## config.mk

```make
export PLATFORM = asap7
export DESIGN_NAME = i2c_init_sequencer_flat
export DESIGN_NICKNAME = d
export VERILOG_FILES = /design/src/rtl/i2c_init_pkg.sv /design/src/rtl/i2c_init_if.sv /design/src/rtl/i2c_init_rom.sv /design/src/rtl/i2c_init_sequencer.sv /design/src/flat_wrapper.sv
export SDC_FILE = /design/constraint.sdc
export NUM_CORES = 1
export LEC_CHECK = 0
export ABC_AREA = 1
export BUFFER_PORTS_ARGS = -buffer_cell BUFx2_ASAP7_75t_R
export CORE_MARGIN = 1.5
export CORE_UTILIZATION = 30
export CORNER = TC
export CTS_CLUSTER_SIZE = 10
export DETAILED_ROUTE_END_ITERATION = 8
export RECOVER_POWER = 100
export REMOVE_ABC_BUFFERS = 1
export SLEW_MARGIN = 0
export SYNTH_ARGS = -nofsm -noshare
export SYNTH_HDL_FRONTEND = slang
export SYNTH_SLANG_ARGS = --single-unit
```

## constraint.sdc

```tcl
# times in ps, capacitances in fF
create_clock -name clock_i -period 454 [get_ports clock_i]
set_input_delay 22.7 -clock clock_i [delete_from_list [all_inputs] [get_ports clock_i]]
set_output_delay 22.7 -clock clock_i [all_outputs]
set_load 1 [all_outputs]
```

## src/rtl/i2c_init_pkg.sv

```systemverilog
// i2c_init_pkg: shared state encoding, table layout and constants
// for the I2C peripheral init sequencer.
package i2c_init_pkg;

   localparam int ENTRY_W     = 16;
   localparam int REG_MSB     = 15;
   localparam int REG_LSB     = 8;
   localparam int DATA_MSB    = 7;
   localparam int DATA_LSB    = 0;
   localparam int MAX_ENTRIES = 256;
   localparam int TABLE_W     = MAX_ENTRIES * ENTRY_W;

   localparam logic [7:0] FAIL_TIMEOUT = 8'hFF;

   typedef enum logic [3:0] {
      S_IDLE,
      S_RST_REQ,
      S_RST_FALL,
      S_RST_RISE,
      S_LOAD,
      S_ISSUE,
      S_WAIT_RSP,
      S_DONE,
      S_ERROR
   } state_e;

   function automatic logic [7:0] entry_reg(
      input logic [ENTRY_W-1:0] e
   );
      return e[REG_MSB:REG_LSB];
   endfunction

   function automatic logic [7:0] entry_data(
      input logic [ENTRY_W-1:0] e
   );
      return e[DATA_MSB:DATA_LSB];
   endfunction

endpackage

```

## src/rtl/i2c_init_if.sv

```systemverilog
// i2c_init_if: write-command / response port between the init
// sequencer (master) and the I2C master controller (slave).
interface i2c_init_if;

   logic       cmd_valid_o;
   logic       cmd_ready_i;
   logic [6:0] cmd_dev_o;
   logic [7:0] cmd_reg_o;
   logic [7:0] cmd_data_o;
   logic       rsp_valid_i;
   logic       rsp_nack_i;

   modport master (
      output cmd_valid_o,
      output cmd_dev_o,
      output cmd_reg_o,
      output cmd_data_o,
      input  cmd_ready_i,
      input  rsp_valid_i,
      input  rsp_nack_i
   );

   modport slave (
      input  cmd_valid_o,
      input  cmd_dev_o,
      input  cmd_reg_o,
      input  cmd_data_o,
      output cmd_ready_i,
      output rsp_valid_i,
      output rsp_nack_i
   );

endinterface

```

## src/rtl/i2c_init_rom.sv

```systemverilog
// i2c_init_rom: register-write table, one-cycle read latency,
// output cleared by reset and held between reads.
module i2c_init_rom
   import i2c_init_pkg::*;
#(
   parameter int unsigned        NUM_WRITES = 8,
   parameter logic [TABLE_W-1:0] TABLE      = '0
) (
   input  logic               clock_i,
   input  logic               reset_i,
   input  logic               rd_en_i,
   input  logic [7:0]         addr_i,
   output logic [ENTRY_W-1:0] data_o
);

   localparam logic [8:0] DEPTH = 9'(NUM_WRITES);

   logic [ENTRY_W-1:0] data_q;

   always_ff @(posedge clock_i) begin
      if (reset_i) begin
         data_q <= '0;
      end else if (rd_en_i) begin
         if ({1'b0, addr_i} < DEPTH) begin
            data_q <= TABLE[{addr_i, 4'h0} +: ENTRY_W];
         end else begin
            data_q <= '0;
         end
      end
   end

   assign data_o = data_q;

endmodule

```

## src/rtl/i2c_init_sequencer.sv

```systemverilog
// i2c_init_sequencer: pulses the peripheral reset, waits for ready,
// then streams the init table to the I2C master with NACK retry.
module i2c_init_sequencer
   import i2c_init_pkg::*;
#(
   parameter int unsigned        NUM_WRITES    = 8,
   parameter logic [6:0]         DEV_ADDR      = 7'h60,
   parameter int unsigned        MAX_RETRIES   = 3,
   parameter int unsigned        RESET_TIMEOUT = 1000,
   parameter logic [TABLE_W-1:0] TABLE         = '0
) (
   input  logic       clock_i,
   input  logic       reset_i,
   input  logic       start_i,
   output logic       prst_request_o,
   input  logic       prst_ready_i,
   i2c_init_if.master cmd,
   output logic       busy_o,
   output logic       done_o,
   output logic       error_o,
   output logic [7:0] fail_index_o
);

   localparam logic [31:0] TIMEOUT = 32'(RESET_TIMEOUT);
   localparam logic [7:0]  MAXR    = 8'(MAX_RETRIES);
   localparam logic [7:0]  LAST    = 8'(NUM_WRITES - 1);

   state_e             state_q;
   logic               prst_q;
   logic               valid_q;
   logic               busy_q;
   logic               done_q;
   logic               error_q;
   logic [7:0]         fail_q;
   logic [7:0]         idx_q;
   logic [7:0]         idx_d;
   logic [7:0]         retry_q;
   logic [31:0]        timer_q;
   logic [31:0]        timer_d;
   logic               rd_en;
   logic [ENTRY_W-1:0] rom_q;

   assign timer_d = (timer_q == '1) ? timer_q : timer_q + 32'd1;
   assign idx_d   = idx_q + 8'd1;
   assign rd_en   = (state_q == S_LOAD);

   i2c_init_rom #(
      .NUM_WRITES (NUM_WRITES),
      .TABLE      (TABLE)
   ) u_rom (
      .clock_i (clock_i),
      .reset_i (reset_i),
      .rd_en_i (rd_en),
      .addr_i  (idx_q),
      .data_o  (rom_q)
   );

   always_ff @(posedge clock_i) begin
      if (reset_i) begin
         state_q <= S_IDLE;
         prst_q  <= 1'b0;
         valid_q <= 1'b0;
         busy_q  <= 1'b0;
         done_q  <= 1'b0;
         error_q <= 1'b0;
         fail_q  <= '0;
         idx_q   <= '0;
         retry_q <= '0;
         timer_q <= '0;
      end else begin
         prst_q <= 1'b0;
         unique case (state_q)
            S_IDLE, S_DONE, S_ERROR: begin
               if (start_i) begin
                  state_q <= S_RST_REQ;
                  prst_q  <= 1'b1;
                  busy_q  <= 1'b1;
                  done_q  <= 1'b0;
                  error_q <= 1'b0;
                  fail_q  <= '0;
                  idx_q   <= '0;
               end
            end
            S_RST_REQ: begin
               timer_q <= '0;
               state_q <= S_RST_FALL;
            end
            // ready may linger high right after the request
            S_RST_FALL: begin
               if (!prst_ready_i) begin
                  timer_q <= '0;
                  state_q <= S_RST_RISE;
               end else if (timer_d >= TIMEOUT) begin
                  state_q <= S_ERROR;
                  error_q <= 1'b1;
                  busy_q  <= 1'b0;
                  fail_q  <= FAIL_TIMEOUT;
               end else begin
                  timer_q <= timer_d;
               end
            end
            S_RST_RISE: begin
               if (prst_ready_i) begin
                  if (NUM_WRITES == 0) begin
                     state_q <= S_DONE;
                     done_q  <= 1'b1;
                     busy_q  <= 1'b0;
                  end else begin
                     retry_q <= '0;
                     state_q <= S_LOAD;
                  end
               end else if (timer_d >= TIMEOUT) begin
                  state_q <= S_ERROR;
                  error_q <= 1'b1;
                  busy_q  <= 1'b0;
                  fail_q  <= FAIL_TIMEOUT;
               end else begin
                  timer_q <= timer_d;
               end
            end
            S_LOAD: begin
               valid_q <= 1'b1;
               state_q <= S_ISSUE;
            end
            S_ISSUE: begin
               if (cmd.cmd_ready_i) begin
                  valid_q <= 1'b0;
                  state_q <= S_WAIT_RSP;
               end
            end
            S_WAIT_RSP: begin
               if (cmd.rsp_valid_i) begin
                  if (!cmd.rsp_nack_i) begin
                     if (idx_q == LAST) begin
                        state_q <= S_DONE;
                        done_q  <= 1'b1;
                        busy_q  <= 1'b0;
                     end else begin
                        idx_q   <= idx_d;
                        retry_q <= '0;
                        state_q <= S_LOAD;
                     end
                  end else if (retry_q < MAXR) begin
                     retry_q <= retry_q + 8'd1;
                     valid_q <= 1'b1;
                     state_q <= S_ISSUE;
                  end else begin
                     state_q <= S_ERROR;
                     error_q <= 1'b1;
                     busy_q  <= 1'b0;
                     fail_q  <= idx_q;
                  end
               end
            end
            default: state_q <= S_IDLE;
         endcase
      end
   end

   assign prst_request_o  = prst_q;
   assign cmd.cmd_valid_o = valid_q;
   assign cmd.cmd_dev_o   = DEV_ADDR;
   assign cmd.cmd_reg_o   = entry_reg(rom_q);
   assign cmd.cmd_data_o  = entry_data(rom_q);
   assign busy_o          = busy_q;
   assign done_o          = done_q;
   assign error_o         = error_q;
   assign fail_index_o    = fail_q;

endmodule

```

## src/flat_wrapper.sv

```systemverilog
// flat-port wrapper written by rule: the top's interface ports become plain ports
module i2c_init_sequencer_flat import i2c_init_pkg::*;
#(
   parameter int unsigned        NUM_WRITES    = 8,
   parameter logic [6:0]         DEV_ADDR      = 7'h60,
   parameter int unsigned        MAX_RETRIES   = 3,
   parameter int unsigned        RESET_TIMEOUT = 1000,
   parameter logic [TABLE_W-1:0] TABLE         = '0
)
  (clock_i, reset_i, start_i, prst_request_o, prst_ready_i, busy_o, done_o, error_o, fail_index_o, cmd_cmd_valid_o, cmd_cmd_dev_o, cmd_cmd_reg_o, cmd_cmd_data_o, cmd_cmd_ready_i, cmd_rsp_valid_i, cmd_rsp_nack_i);
  i2c_init_if cmd_i ();
  input  logic clock_i;
  input  logic reset_i;
  input  logic start_i;
  output logic prst_request_o;
  input  logic prst_ready_i;
  output logic busy_o;
  output logic done_o;
  output logic error_o;
  output logic [7:0] fail_index_o;
  output wire logic [$bits(cmd_i.cmd_valid_o)-1:0] cmd_cmd_valid_o;
  output wire logic [$bits(cmd_i.cmd_dev_o)-1:0] cmd_cmd_dev_o;
  output wire logic [$bits(cmd_i.cmd_reg_o)-1:0] cmd_cmd_reg_o;
  output wire logic [$bits(cmd_i.cmd_data_o)-1:0] cmd_cmd_data_o;
  input wire logic [$bits(cmd_i.cmd_ready_i)-1:0] cmd_cmd_ready_i;
  input wire logic [$bits(cmd_i.rsp_valid_i)-1:0] cmd_rsp_valid_i;
  input wire logic [$bits(cmd_i.rsp_nack_i)-1:0] cmd_rsp_nack_i;
  assign cmd_cmd_valid_o = cmd_i.cmd_valid_o;
  assign cmd_cmd_dev_o = cmd_i.cmd_dev_o;
  assign cmd_cmd_reg_o = cmd_i.cmd_reg_o;
  assign cmd_cmd_data_o = cmd_i.cmd_data_o;
  assign cmd_i.cmd_ready_i = cmd_cmd_ready_i;
  assign cmd_i.rsp_valid_i = cmd_rsp_valid_i;
  assign cmd_i.rsp_nack_i = cmd_rsp_nack_i;
  i2c_init_sequencer #(.NUM_WRITES(NUM_WRITES), .DEV_ADDR(DEV_ADDR), .MAX_RETRIES(MAX_RETRIES), .RESET_TIMEOUT(RESET_TIMEOUT), .TABLE(TABLE)) u_core (.clock_i(clock_i), .reset_i(reset_i), .start_i(start_i), .prst_request_o(prst_request_o), .prst_ready_i(prst_ready_i), .cmd(cmd_i), .busy_o(busy_o), .done_o(done_o), .error_o(error_o), .fail_index_o(fail_index_o));
endmodule
```

Word level (Yosys, flattened, before mapping)
Cells that the tools add are included.
Word-level totals
  register bits: 81
  ROM bits: 0
  output and inout bits: 36
  memory bits (writable): 0
  memories kept: 0
  word-level logic and storage cells: 122
  input bits: 7
  latch bits: 0
Cells by class
  equality and inequality tests: 26
  bitwise operators: 1
  shifts and indexed selects: 1
  multiplexer cells: 61
  add/subtract/negate cells: 3
  reduce and logical (&&, ||, !) cells: 16
  magnitude comparators: 3
  div/mod/pow operators: 0
  $mul: 0
Operator list (number)
  indexed part select 4096 x 13 -> 16 bit (first input constant): 1
  two-way mux 32 bit: 4
  two-way mux 8 bit: 15
  one-hot mux 32 bit (3 select lines): 1
  adder 32 x 1 -> 32 bit (second input constant): 1
  equality test 32 bit (second input constant): 1
  >= comparator 32 x 10 -> 1 bit (second input constant): 1
  two-way mux 4 bit: 8
  one-hot mux 8 bit (2 select lines): 2
  one-hot mux 8 bit (4 select lines): 1
  one-hot mux 4 bit (7 select lines): 1
  two-way mux 1 bit: 23
  != test 2 bit (second input constant): 10
  AND reduction 5 bit: 4
  adder 8 x 1 -> 8 bit (second input constant): 2
  equality test 4 x 3 -> 1 bit (second input constant): 4
  two-way mux 16 bit: 1
  AND reduction 7 bit: 2
  equality test 4 x 2 -> 1 bit (second input constant): 2
  equality test 8 x 3 -> 1 bit (second input constant): 1
  less-than comparator 8 x 2 -> 1 bit (second input constant): 1
  less-than comparator 8 x 4 -> 1 bit (second input constant): 1
  one-hot mux 1 bit (4 select lines): 2
  != test 3 x 2 -> 1 bit (second input constant): 2
  other kinds (16): 20

Logic depth before layout (Yosys ltp)
Gate-level depths: netlist of run 1.
  word-level depth: 6
  gate-level depth with buffers: 17
  mapped depth without buffers: 16

By module
From an unflattened synthesis of run 1, not the netlist that was laid out.
Second synthesis, totals
  cell total of the unflattened synthesis: 652
  area, all modules: 73.979 µm²
By module, submodules not included
  i2c_init_sequencer: cells each 635, area an instance 72.769 µm², seq. area each 18.954 µm², times used 1
  i2c_init_rom: cells each 17, area an instance 1.210 µm², seq. area each 0.000 µm², times used 1

Least setup slack after synthesis of run 1
OpenSTA, ideal clock, no wires.
  path type: reg-to-reg
  start point: register u_core.timer_q[0]
  end point: register u_core.timer_q[1]
  data arrival time: 427.8 ps
  stages on the path, launching flop included: 17
  slack: 7.4 ps
  period minus slack after synthesis: 446.6 ps
  path buffers: 1
  cell sequence: DFFHQNx1 NOR2x2 NAND2x2 NOR2x2 NAND2x2 NOR2x2 INVx4 BUFx6f OAI21x1 NAND2x1 NOR2x2 INVx1 NAND3x2 NOR2x2 NAND2x1 OA21x2 NOR2x2
Between the ends
  word-level cells in the longest chain between the ends: 6
RTL lines
  start: declaration: line i2c_init_sequencer.sv:38  | logic [31:0] timer_q;
  start signal: assignment: line i2c_init_sequencer.sv:99  | timer_q <= timer_d;
  start signal: assignment: line i2c_init_sequencer.sv:118  | timer_q <= timer_d;
  adder 32 x 1 -> 32 bit / equality test 32 bit (equally long branches): line i2c_init_sequencer.sv:43  | assign timer_d = (timer_q == '1) ? timer_q : timer_q + 32'd1;
  two-way mux 32 bit *: line i2c_init_sequencer.sv:43
  >= comparator 32 x 10 -> 1 bit: line i2c_init_sequencer.sv:93, i2c_init_sequencer.sv:112
  two-way mux 32 bit *: line i2c_init_sequencer.sv:93, i2c_init_sequencer.sv:112
  two-way mux 32 bit, on equally long branches: line i2c_init_sequencer.sv:103, i2c_init_sequencer.sv:90
  one-hot mux 32 bit (3 select lines) *: line i2c_init_sequencer.sv:72  | unique case (state_q)
Every way passes the cells marked *; elsewhere a longest branch is shown, timed or not. The select of a mux whose other input is x is not followed.
A chain may end at the register's enable or synchronous reset.

Worst setup path after layout of run 1
  start point: register u_core.timer_q[17]
  end point: register u_core.timer_q[0]
The elaborated chain is that of the path after synthesis.

==> impl_metrics.toml, run 1 <==
[die]
std_cell_rows = 56
die_w_um = 18.4
dieArea_um2 = 337
core_area_um2 = 232
initial_core_util_pct = 30.5
ios = 43
die_y_um = 18.4

[sta]
min_period_ps = 435
fin_skew_ps = 5.39
max_freq_mhz = 2300
worst_pin_slew_ps = 143
rsz0062_at_grt = "no"
setup_viol = 0
finalCritPeriodShare_pct = 95.8
slew_headroom_pct = 55.2
slew_violations = 0
finalHoldViolations = 0

[clock_network]
clock_sinks = 65
cts_max_level = 3
cts_made_buffers = 9
root_buffer = "BUFx4"
clock_latency_ps = 67
clk_path_buf_depth = 2
clkTransAtPathRegs_ps = 29
cts_tree = "built"

[global_route]
grt_overflow = 0
grt_pass1_vias = 4546
grt_pass1_wl_um = 2200
grt_max_degree = 25
grtUsagem2_pct = 11.3
m3_usage_pct = 10.0
top_usage_layer = "M2"
use_m4_pct = 1.81
grt_use_total_pct = 5.00

[setup_path]
critPathMaxStageDelay_ps = 76
path_cells = "NOR2x1 -> NAND2x1 -> NOR2x1 -> NAND2x1 -> NOR2x2 -> BUFx6f -> AOI21x1 -> NAND2x1 -> NOR2x1 -> NAND2x1 -> NOR2x1 -> NAND2x2 -> BUFx3 -> AOI21x1 -> NAND2x1 -> AOI21x1"
end_kind = "register"
worstSetupPathType = "reg -> reg"
cp_max_fo = 13
worst_setup_path_start_kind = "register"
cp_slowest_cell = "DFFHQNx1"
critical_path_arrival_ps = 485
cp_data_required_time_ps = 504
cp_common_cell = "NAND2x1"

[routing]
wl_m4_um = 100
drt-wirelength-per-cell_um = 1.71
via_per_inst = 6.06
dr.pass1.iters = 3
wirelength_um = 1370
vias = 4856
drt_iter0_markers = 53
antenna_left = 0
wl_m2_um = 568
drc_errors = 0
dr_wl_m3_um = 666

[logic_synthesis]
postSynthRegisterBits = 65
yosysSeqAreaShare_pct = 26.8
synthCells = 635
yosys_warnings = 1
ys_types = 36
yosys.area.top_type = "DFFHQNx1"
yosysTopAreaCellShare_pct = 26.8
syn_area_um2 = 70.7
synth.area.top_cells = "DFFHQNx1 (27%), NAND2x1 (15%), NOR2x1 (13%)"
avgSynthCellArea_um2 = 0.111

[finish]
layout.nets = 691
diodes = 0
final_area_um2 = 79.0
finalNonFillerCells = 801
drive_above_1_share_pct = 21.8
syn_to_final_growth_pct = 11.6

[outcome]
status = "complete, no violations"

[power_and_ir_drop]
powerDensity_nw_per_um2 = 7290
vdd_drop_max_mv = 2.01
leakagePower_nw = 71.2

[placement]
port_buffers = 19
place_inst = 778
dp_hpwl_um = 1110
routabilityCongestion = 0.580
placed_area_um2 = 75.8

[run]
maxCapViolCount = 0

[hold_path]
hold_path_class = "in -> reg"
-- worst paths after layout --
path                            endpoint              startpoint  cells after the start  slack [ps]
setup / recovery       u_core.timer_q[0]      u_core.timer_q[17]                     16          19
hold / removal             u_core.busy_o                 reset_i                      2           3
setup reg to reg       u_core.timer_q[0]      u_core.timer_q[17]                     16          19
hold reg to reg   u_core.fail_index_o[2]  u_core.fail_index_o[2]                      1          53
-- worst max-delay path: cells and delay by family (launching register included) --
kind            cells  cell delay (ps)
simple gates       11              224
flops               1               76
buf+inv             2               65
compound gates      3               46
-- cell usage after synthesis --
cell and count:
AO21x1 39, XNOR2x2 2, NOR2x2 10, OAI21x1 32, AOI22x1 1, AO21x2 1, BUFx6f 2, DFFHQNx1 65
BUFx12f 1, INVx3 1, AOI211x1 3, AO32x1 1, OA21x2 18, INVx4 1, INVx1 78, NOR3x2 1
NOR3x1 7, NOR2x1 103, AND3x1 17, NAND3x2 1, AND4x1 2, BUFx2 34, NAND3x1 6, OA211x2 5
NAND2x1 121, AOI221x1 1, OR3x1 3, NAND2x2 3, TIELOx1 1, AOI21x1 37, OR2x2 2, AND2x2 27
XOR2x2 5, TIEHIx1 1, AND5x1 1, OR4x1 2
-- final cells by class --
type                       instances  area [µm²]
inverter                          80        3.57
fill                            1156         153
clock buffer                      11        1.56
multi-input combinational        451        45.1
tap                              112        3.27
clock inverter                     5        1.01
sequential                        65        19.0
tie                               23        1.01
timing repair buffer              54        4.43
-- per-layer routing --
layer	vias to the layer above	part of all wire (%)
M7	-	0
M6	0	0
M5	0	2.3
M4	33	7.3
M3	190	49
M2	2574	42
M1	2059	-
-- logic make-up (layout without fill, tap and decap cells) --
| group | after synthesis | count (layout) | synth area share [%] |
|---|---|---|---|
| and+or+nand+nor | 306 | 306 | 41.0 |
| AOI/OAI and AO/OA | 138 | 138 | 21.2 |
| buffers and inverters | 117 | 150 | 9.34 |
| DFF | 65 | 65 | 26.8 |
| xor gates and xnor gates | 7 | 7 | 1.59 |
| other | 2 | 23 | 0.124 |
-- through the flow --
| stage | power [mW] | hold slack (ps) | setup TNS, ps | worst slack [ps] | util (%) |
|---|---|---|---|---|---|
| 3_5_place_dp | 0.432 | 46.2 | 0 | 15.0 | 32.7 |
| 4_1_cts | 0.583 | 2.67 | 0 | 13.2 | 33.9 |
| 3_3_place_gp | 0.433 | 46.2 | 0 | 17.4 | 32.7 |
| 2_1_floorplan | 0.395 | 17.4 | -27.2 | -12.2 | - |
| 5_1_grt | 0.600 | 3.22 | 0 | 0.0161 | 34.0 |
| 6_report | 0.576 | 3.42 | 0 | 19.0 | 34.0 |
-- placed cells by master (no fill, tap or decap), types with 2 or more instances in the layout --
cell,instances
NAND2x1,121
NOR2x1,102
INVx1,78
DFFHQNx1,62
AO21x1,40
AOI21x1,37
OAI21x1,32
BUFx3,29
AND2x2,27
BUFx2,24
TIELOx1,21
OA21x2,18
AND3x1,17
NOR2x2,11
BUFx4,9
NOR3x1,7
NAND3x1,6
OA211x2,5
XOR2x2,5
OR3x1,3
NAND2x2,3
AOI211x1,3
DFFHQNx2,3
AND4x1,2
OR2x2,2
XNOR2x2,2
OR4x1,2
TIEHIx1,2
CKINVDCx5p33,2
-- registers in the layout (all words and copies together), names as in the netlist --
signal / cells
u_core.busy_o: 1
u_core.state_q: 4
u_core.cmd.cmd_valid_o: 1
u_core.timer_q: 32
u_core.done_o: 1
u_core.prst_request_o: 1
u_core.error_o: 1
u_core.fail_index_o: 8
u_core.idx_q: 8
u_core.retry_q: 8
-- power by group --
part	internal [mW]	switching, mW	leakage (nW)
clock network	0.0749	0.0788	2.87
registers	0.194	0.0125	14.5
logic	0.0785	0.137	53.9
total	0.348	0.228	71.2
-- repair_timing --
action                                  CTS  global route
resized for setup                         0             4
hold buffers                              3             0
setup buffers                             0             4
endpoints found under the setup margin    0            12
endpoints found under the hold margin     3             0
Power figures use the tool's default switching activity.
==> run 2, diff against run 1 <==
- ABC_AREA: 1 -> unset
==> impl_metrics.toml, run 2 <==
[outcome]
status = "complete, no violations"

[power_and_ir_drop]
p_seq_share_pct = 37.1
sw_frac_of_total_pct = 38.9
switching_power_mw = 0.218
power_frac_comb_pct = 40.9
powerDensity_nw_per_um2 = 8280
vdd_drop_max_mv = 1.98
p_clk_share_pct = 22.0
leakagePower_nw = 59.5
internal-power_mw = 0.342

[finish]
regArea_um2 = 19.0
final_cell_mix = "DFFHQNx1 (65), INVx1 (50), NOR2x1 (40)"
multi_input_area_um2 = 36.8
final_common_cell = "DFFHQNx1"
regMostFlops = "u_core.timer_q"
syn_to_final_growth_pct = 8.65
layout.nets = 540
finalNonFillerCells = 642
largest_reg_flops = 32
n_fill_cell = 962
final_area_um2 = 67.7
drive_above_1_share_pct = 27.7
diodes = 0

[sta]
worst_pin_slew_ps = 158
finalHoldViolations = 0
finalCritPeriodShare_pct = 96.5
slew_violations = 0
fin_skew_ps = 5.24
min_period_ps = 438
slew_headroom_pct = 50.6
finalSetupTns_ps = 0
rsz0062_at_grt = "no"
setup_viol = 0
max_freq_mhz = 2280

[logic_synthesis]
synth_comb_area_leader = "simple AND/OR/NAND/NOR gates"
synth_compound_area_share_pct = 24.7
synthCells = 508
synthArstFlopShare_pct = 0
yosysSeqAreaShare_pct = 30.4
yosys.area_share.simple_pct = 31.8
syn_area_um2 = 62.3
ys.flop_type = "DFFHQNx1"
yosys_warnings = 1
synthXorXnorAreaFrac_pct = 2.57
yosys.area.top_type = "DFFHQNx1"
synth.area.top_cells = "DFFHQNx1 (30%), NOR2x1 (5.6%), BUFx2 (5.3%)"
yosysMostFrequentCell = "DFFHQNx1"
synthAdderAreaFrac_pct = 0
synth_common_cells = "DFFHQNx1 (65), INVx1 (50), BUFx2 (45)"
ys_types = 41
avgSynthCellArea_um2 = 0.123
postSynthRegisterBits = 65
yosysTopAreaCellShare_pct = 30.4

[setup_path]
critPathMaxStageDelay_ps = 66
path_buf_inv = 1
cp_data_required_time_ps = 508
cp_max_fo = 8
cp_slowest_cell = "DFFHQNx1"
cp_common_cell = "AND5x1"
cpLargestDelayFamily = "simple AND/OR/NAND/NOR gates"
critical_path_arrival_ps = 492
end_kind = "register"
path_cells = "OR4x2 -> OR4x1 -> BUFx3 -> NOR3x1 -> AO21x1 -> AND5x1 -> AND3x1 -> AND5x1 -> AO221x1"
worst_setup_path_start_kind = "register"
worstSetupPathType = "reg -> reg"

[routing]
drc_errors = 0
drt_iter0_markers = 97
drt-wirelength-per-cell_um = 1.92
vias = 4552
dr.pass1.iters = 4
wirelength_um = 1240
antenna_left = 0
via_per_inst = 7.09

[clock_network]
cts_resized = 0
clock_sinks = 65
cts_max_level = 3
clkTransAtPathRegs_ps = 28
cts_made_buffers = 9
clk_path_buf_depth = 2
cts_tree = "built"
clock_latency_ps = 67
root_buffer = "BUFx4"

[global_route]
grt_use_total_pct = 4.99
grt_max_degree = 28
grt_pass1_wl_um = 2000
grt_overflow = 0
grt_pass1_vias = 4183

[placement]
place_inst = 624
routabilityCongestion = 0.580
port_buffers = 19
placed_area_um2 = 65.5
dp_hpwl_um = 943

[die]
dieArea_um2 = 303
die_y_um = 17.4
std_cell_rows = 52
die_w_um = 17.4
core_area_um2 = 202
ios = 43
initial_core_util_pct = 30.9

[run]
maxCapViolCount = 0

[hold_path]
hold_path_class = "in -> reg"
run 2: cell count changes after synthesis, moves of 11 or more:
cell and change:
AND2x2 -15, AND4x1 +14, AO21x1 -15, AOI211x1 +11, AOI21x1 -26, BUFx2 +11
INVx1 -28, NAND2x1 -100, NOR2x1 -63, OAI21x1 -21, OR2x2 +15, OR3x1 +30
OR4x1 +21
run 2: cell families after synthesis:
| logic type | Yosys count |
|---|---|
| AND/OR/NAND/NOR | 206 |
| AO/OA/AOI/OAI | 122 |
| XOR/XNOR | 10 |
| flip-flops | 65 |
| buffers and inverters | 103 |
| other | 2 |
run 2: cell type report:
class,count,area share [%]
clock buffers,9,1.36
clock inverters,7,1.74
inverters,50,3.23
multi-input cells,338,54.3
flip-flops and latches,65,28.0
well taps,104,4.48
tie cells,23,1.49
repair buffers,46,5.45
run 2: routing by layer:
layer	wire [µm]	share of wire [%]	track usage, %
M2	507	41	11.5
M3	602	49	9.71
M4	94	7.6	1.65
M5	30	2.4	1.33
M6	0	0	0
M7	0	0	0
run 2: final timing paths:
kind | endpoint | slack, ps | start | depth (start not counted)
setup / recovery | u_core.timer_q[3] | 16 | u_core.timer_q[1] | 9
hold / removal | u_core.idx_q[2] | 4 | reset_i | 2
setup reg to reg | u_core.timer_q[3] | 16 | u_core.timer_q[1] | 9
hold reg to reg | u_core.error_o | 53 | u_core.error_o | 1
run 2: per-stage QoR:
| stage | hold slack (ps) | setup WS, ps | total power [mW] | utilization (%) |
|---|---|---|---|---|
| global route | 3.27 | 0.466 | 0.583 | 33.6 |
| finish | 3.72 | 15.7 | 0.561 | 33.6 |
| CTS | 2.54 | 17.5 | 0.565 | 33.6 |
| floorplan | 17.4 | -41.4 | 0.404 | - |
| detailed placement | 52.1 | 18.1 | 0.445 | 32.5 |
| global placement | 51.5 | 23.8 | 0.444 | 32.5 |
run 2: power groups by stage:
stage	Combinational [mW]	Clock [mW]	Sequential, mW
2_1_floorplan	0.185	0	0.218
3_3_place_gp	0.229	0	0.215
3_5_place_dp	0.229	0	0.216
4_1_cts	0.231	0.126	0.208
5_1_grt	0.243	0.131	0.209
6_report	0.230	0.123	0.208
run 2: repair_timing:
action,in CTS,in global routing
hold buffers,2,0
setup buffers,0,0
hold endpoints to repair,3,0
==> run 3, diff against run 2 <==
- SYNTH_HIERARCHICAL: unset -> 1
- SYNTH_MINIMUM_KEEP_SIZE: unset -> 0
==> impl_metrics.toml, run 3 <==
[setup_path]
worst_setup_path_start_kind = "register"
end_kind = "register"
cp_max_fo = 13
critical_path_arrival_ps = 495
worstSetupPathType = "reg -> reg"
cp_data_required_time_ps = 510

[run]
maxCapViolCount = 0

[placement]
dp_slack_ps = 5.95
routabilityCongestion = 0.573
place_inst = 646
placed_area_um2 = 66.6
port_buffers = 19
dp_hpwl_um = 954

[clock_network]
cts_max_level = 3
clk_path_buf_depth = 2
post-cts-setup-buffer-count = 0
cts_tree = "built"
cts_made_buffers = 9
clock_sinks = 65
clock_latency_ps = 64
clkTransAtPathRegs_ps = 23
root_buffer = "BUFx4"

[finish]
final_area_um2 = 69.2
largest_reg_flops = 32
regMostFlops = "u_core/timer_q"
diodes = 0
utilization_pct = 34.4
final_common_cell = "DFFHQNx1"
drive_above_1_share_pct = 29.3
finalNonFillerCells = 667
syn_to_final_growth_pct = 12.1
final_cell_mix = "DFFHQNx1 (65), INVx1 (61), NOR2x1 (39)"
layout.nets = 565

[power_and_ir_drop]
p_clk_share_pct = 26.4
sw_frac_of_total_pct = 35.6
powerDensity_nw_per_um2 = 8750
vdd_drop_max_mv = 2.65
p_seq_share_pct = 34.3
switching_power_mw = 0.216
leakagePower_nw = 64.7
internal-power_mw = 0.390
power_frac_comb_pct = 39.3

[logic_synthesis]
avgSynthCellArea_um2 = 0.120
synthCells = 515
yosys_warnings = 34
syn_area_um2 = 61.7

[sta]
finalCritPeriodShare_pct = 96.7
setup_viol = 0
finalHoldViolations = 0
holdWs_ps = 11.4
worst_pin_slew_ps = 182
slew_headroom_pct = 43.1
rsz0062_at_grt = "no"
slew_violations = 0
fin_skew_ps = 4.08
setup_ws_ps = 14.9
min_period_ps = 439
max_freq_mhz = 2280

[die]
die_y_um = 17.3
die_w_um = 17.3
dieArea_um2 = 301
core_area_um2 = 201
ios = 43
initial_core_util_pct = 30.7
std_cell_rows = 52

[outcome]
status = "complete, no violations"

[routing]
via_per_inst = 6.81
drt_iter0_markers = 100
antenna_left = 0
wl_m4_um = 101
wl_m2_um = 544
dr.pass1.iters = 4
vias = 4540
drc_errors = 0
drt-wirelength-per-cell_um = 1.88
dr_wl_m3_um = 595
wirelength_um = 1250

[hold_path]
hold_path_class = "in -> reg"

[global_route]
grt_pass1_wl_um = 2030
grt_max_degree = 32
grt_use_total_pct = 5.01
grt_pass1_vias = 4246
grt_overflow = 0
==> run 3: power groups by stage <==
stage	Combinational, mW	Clock [mW]	Sequential [mW]
after CTS	0.239	0.163	0.208
after global placement	0.235	0	0.215
after detailed placement	0.237	0	0.215
after floorplan	0.193	0	0.216
after global routing	0.251	0.168	0.209
final	0.238	0.160	0.208
==> run 3: repair_timing <==
item	4_1_cts	5_1_grt
endpoints found under the hold margin	5	0
hold buffers	5	0
endpoints found under the setup margin	6	8
resized for setup	1	1
==> run 3: cell type report <==
class | instances | area, µm²
Clock buffer | 12 | 2.00
Fill cell | 961 | 132
Sequential cell | 65 | 19.0
Inverter | 61 | 2.67
Tie cell | 23 | 1.01
Timing Repair Buffer | 61 | 4.96
Clock inverter | 4 | 0.321
Tap cell | 104 | 3.03
Multi-Input combinational cell | 337 | 36.3
==> run 3: metal layers <==
metal	vias to the layer above	track usage [%]	part of all wire, %
M7	-	0	0
M6	0	0	0
M5	0	0.747	0.96
M4	21	1.73	8.1
M3	226	9.69	47
M2	2455	12.2	43
M1	1838	-	-
==> run 3: path summary, 6_finish.rpt <==
check                          from                     to  slack, ps  cells after the start
hold reg to reg   u_core/retry_q[7]      u_core/retry_q[7]         54                      1
setup / recovery  u_core/timer_q[2]      u_core/timer_q[9]         15                      9
setup reg to reg  u_core/timer_q[2]      u_core/timer_q[9]         15                      9
hold / removal              start_i  u_core/prst_request_o         11                      4
==> run 3: worst max-delay path, stage by stage (launching register included) <==
cell and delay [ps]:
DFFHQNx1 56, OR5x1 72, OR3x2 65, OR3x1 43, BUFx3 28, AO31x2 23
AND5x1 23, AND2x2 38, NAND3x1 46, AOI211x1 31
==> run 3: through the flow <==
stage | power (mW) | setup TNS [ps]
6_report | 0.606 | 0
5_1_grt | 0.629 | 0
4_1_cts | 0.610 | 0
3_5_place_dp | 0.452 | 0
3_3_place_gp | 0.450 | 0
2_1_floorplan | 0.409 | -5.34
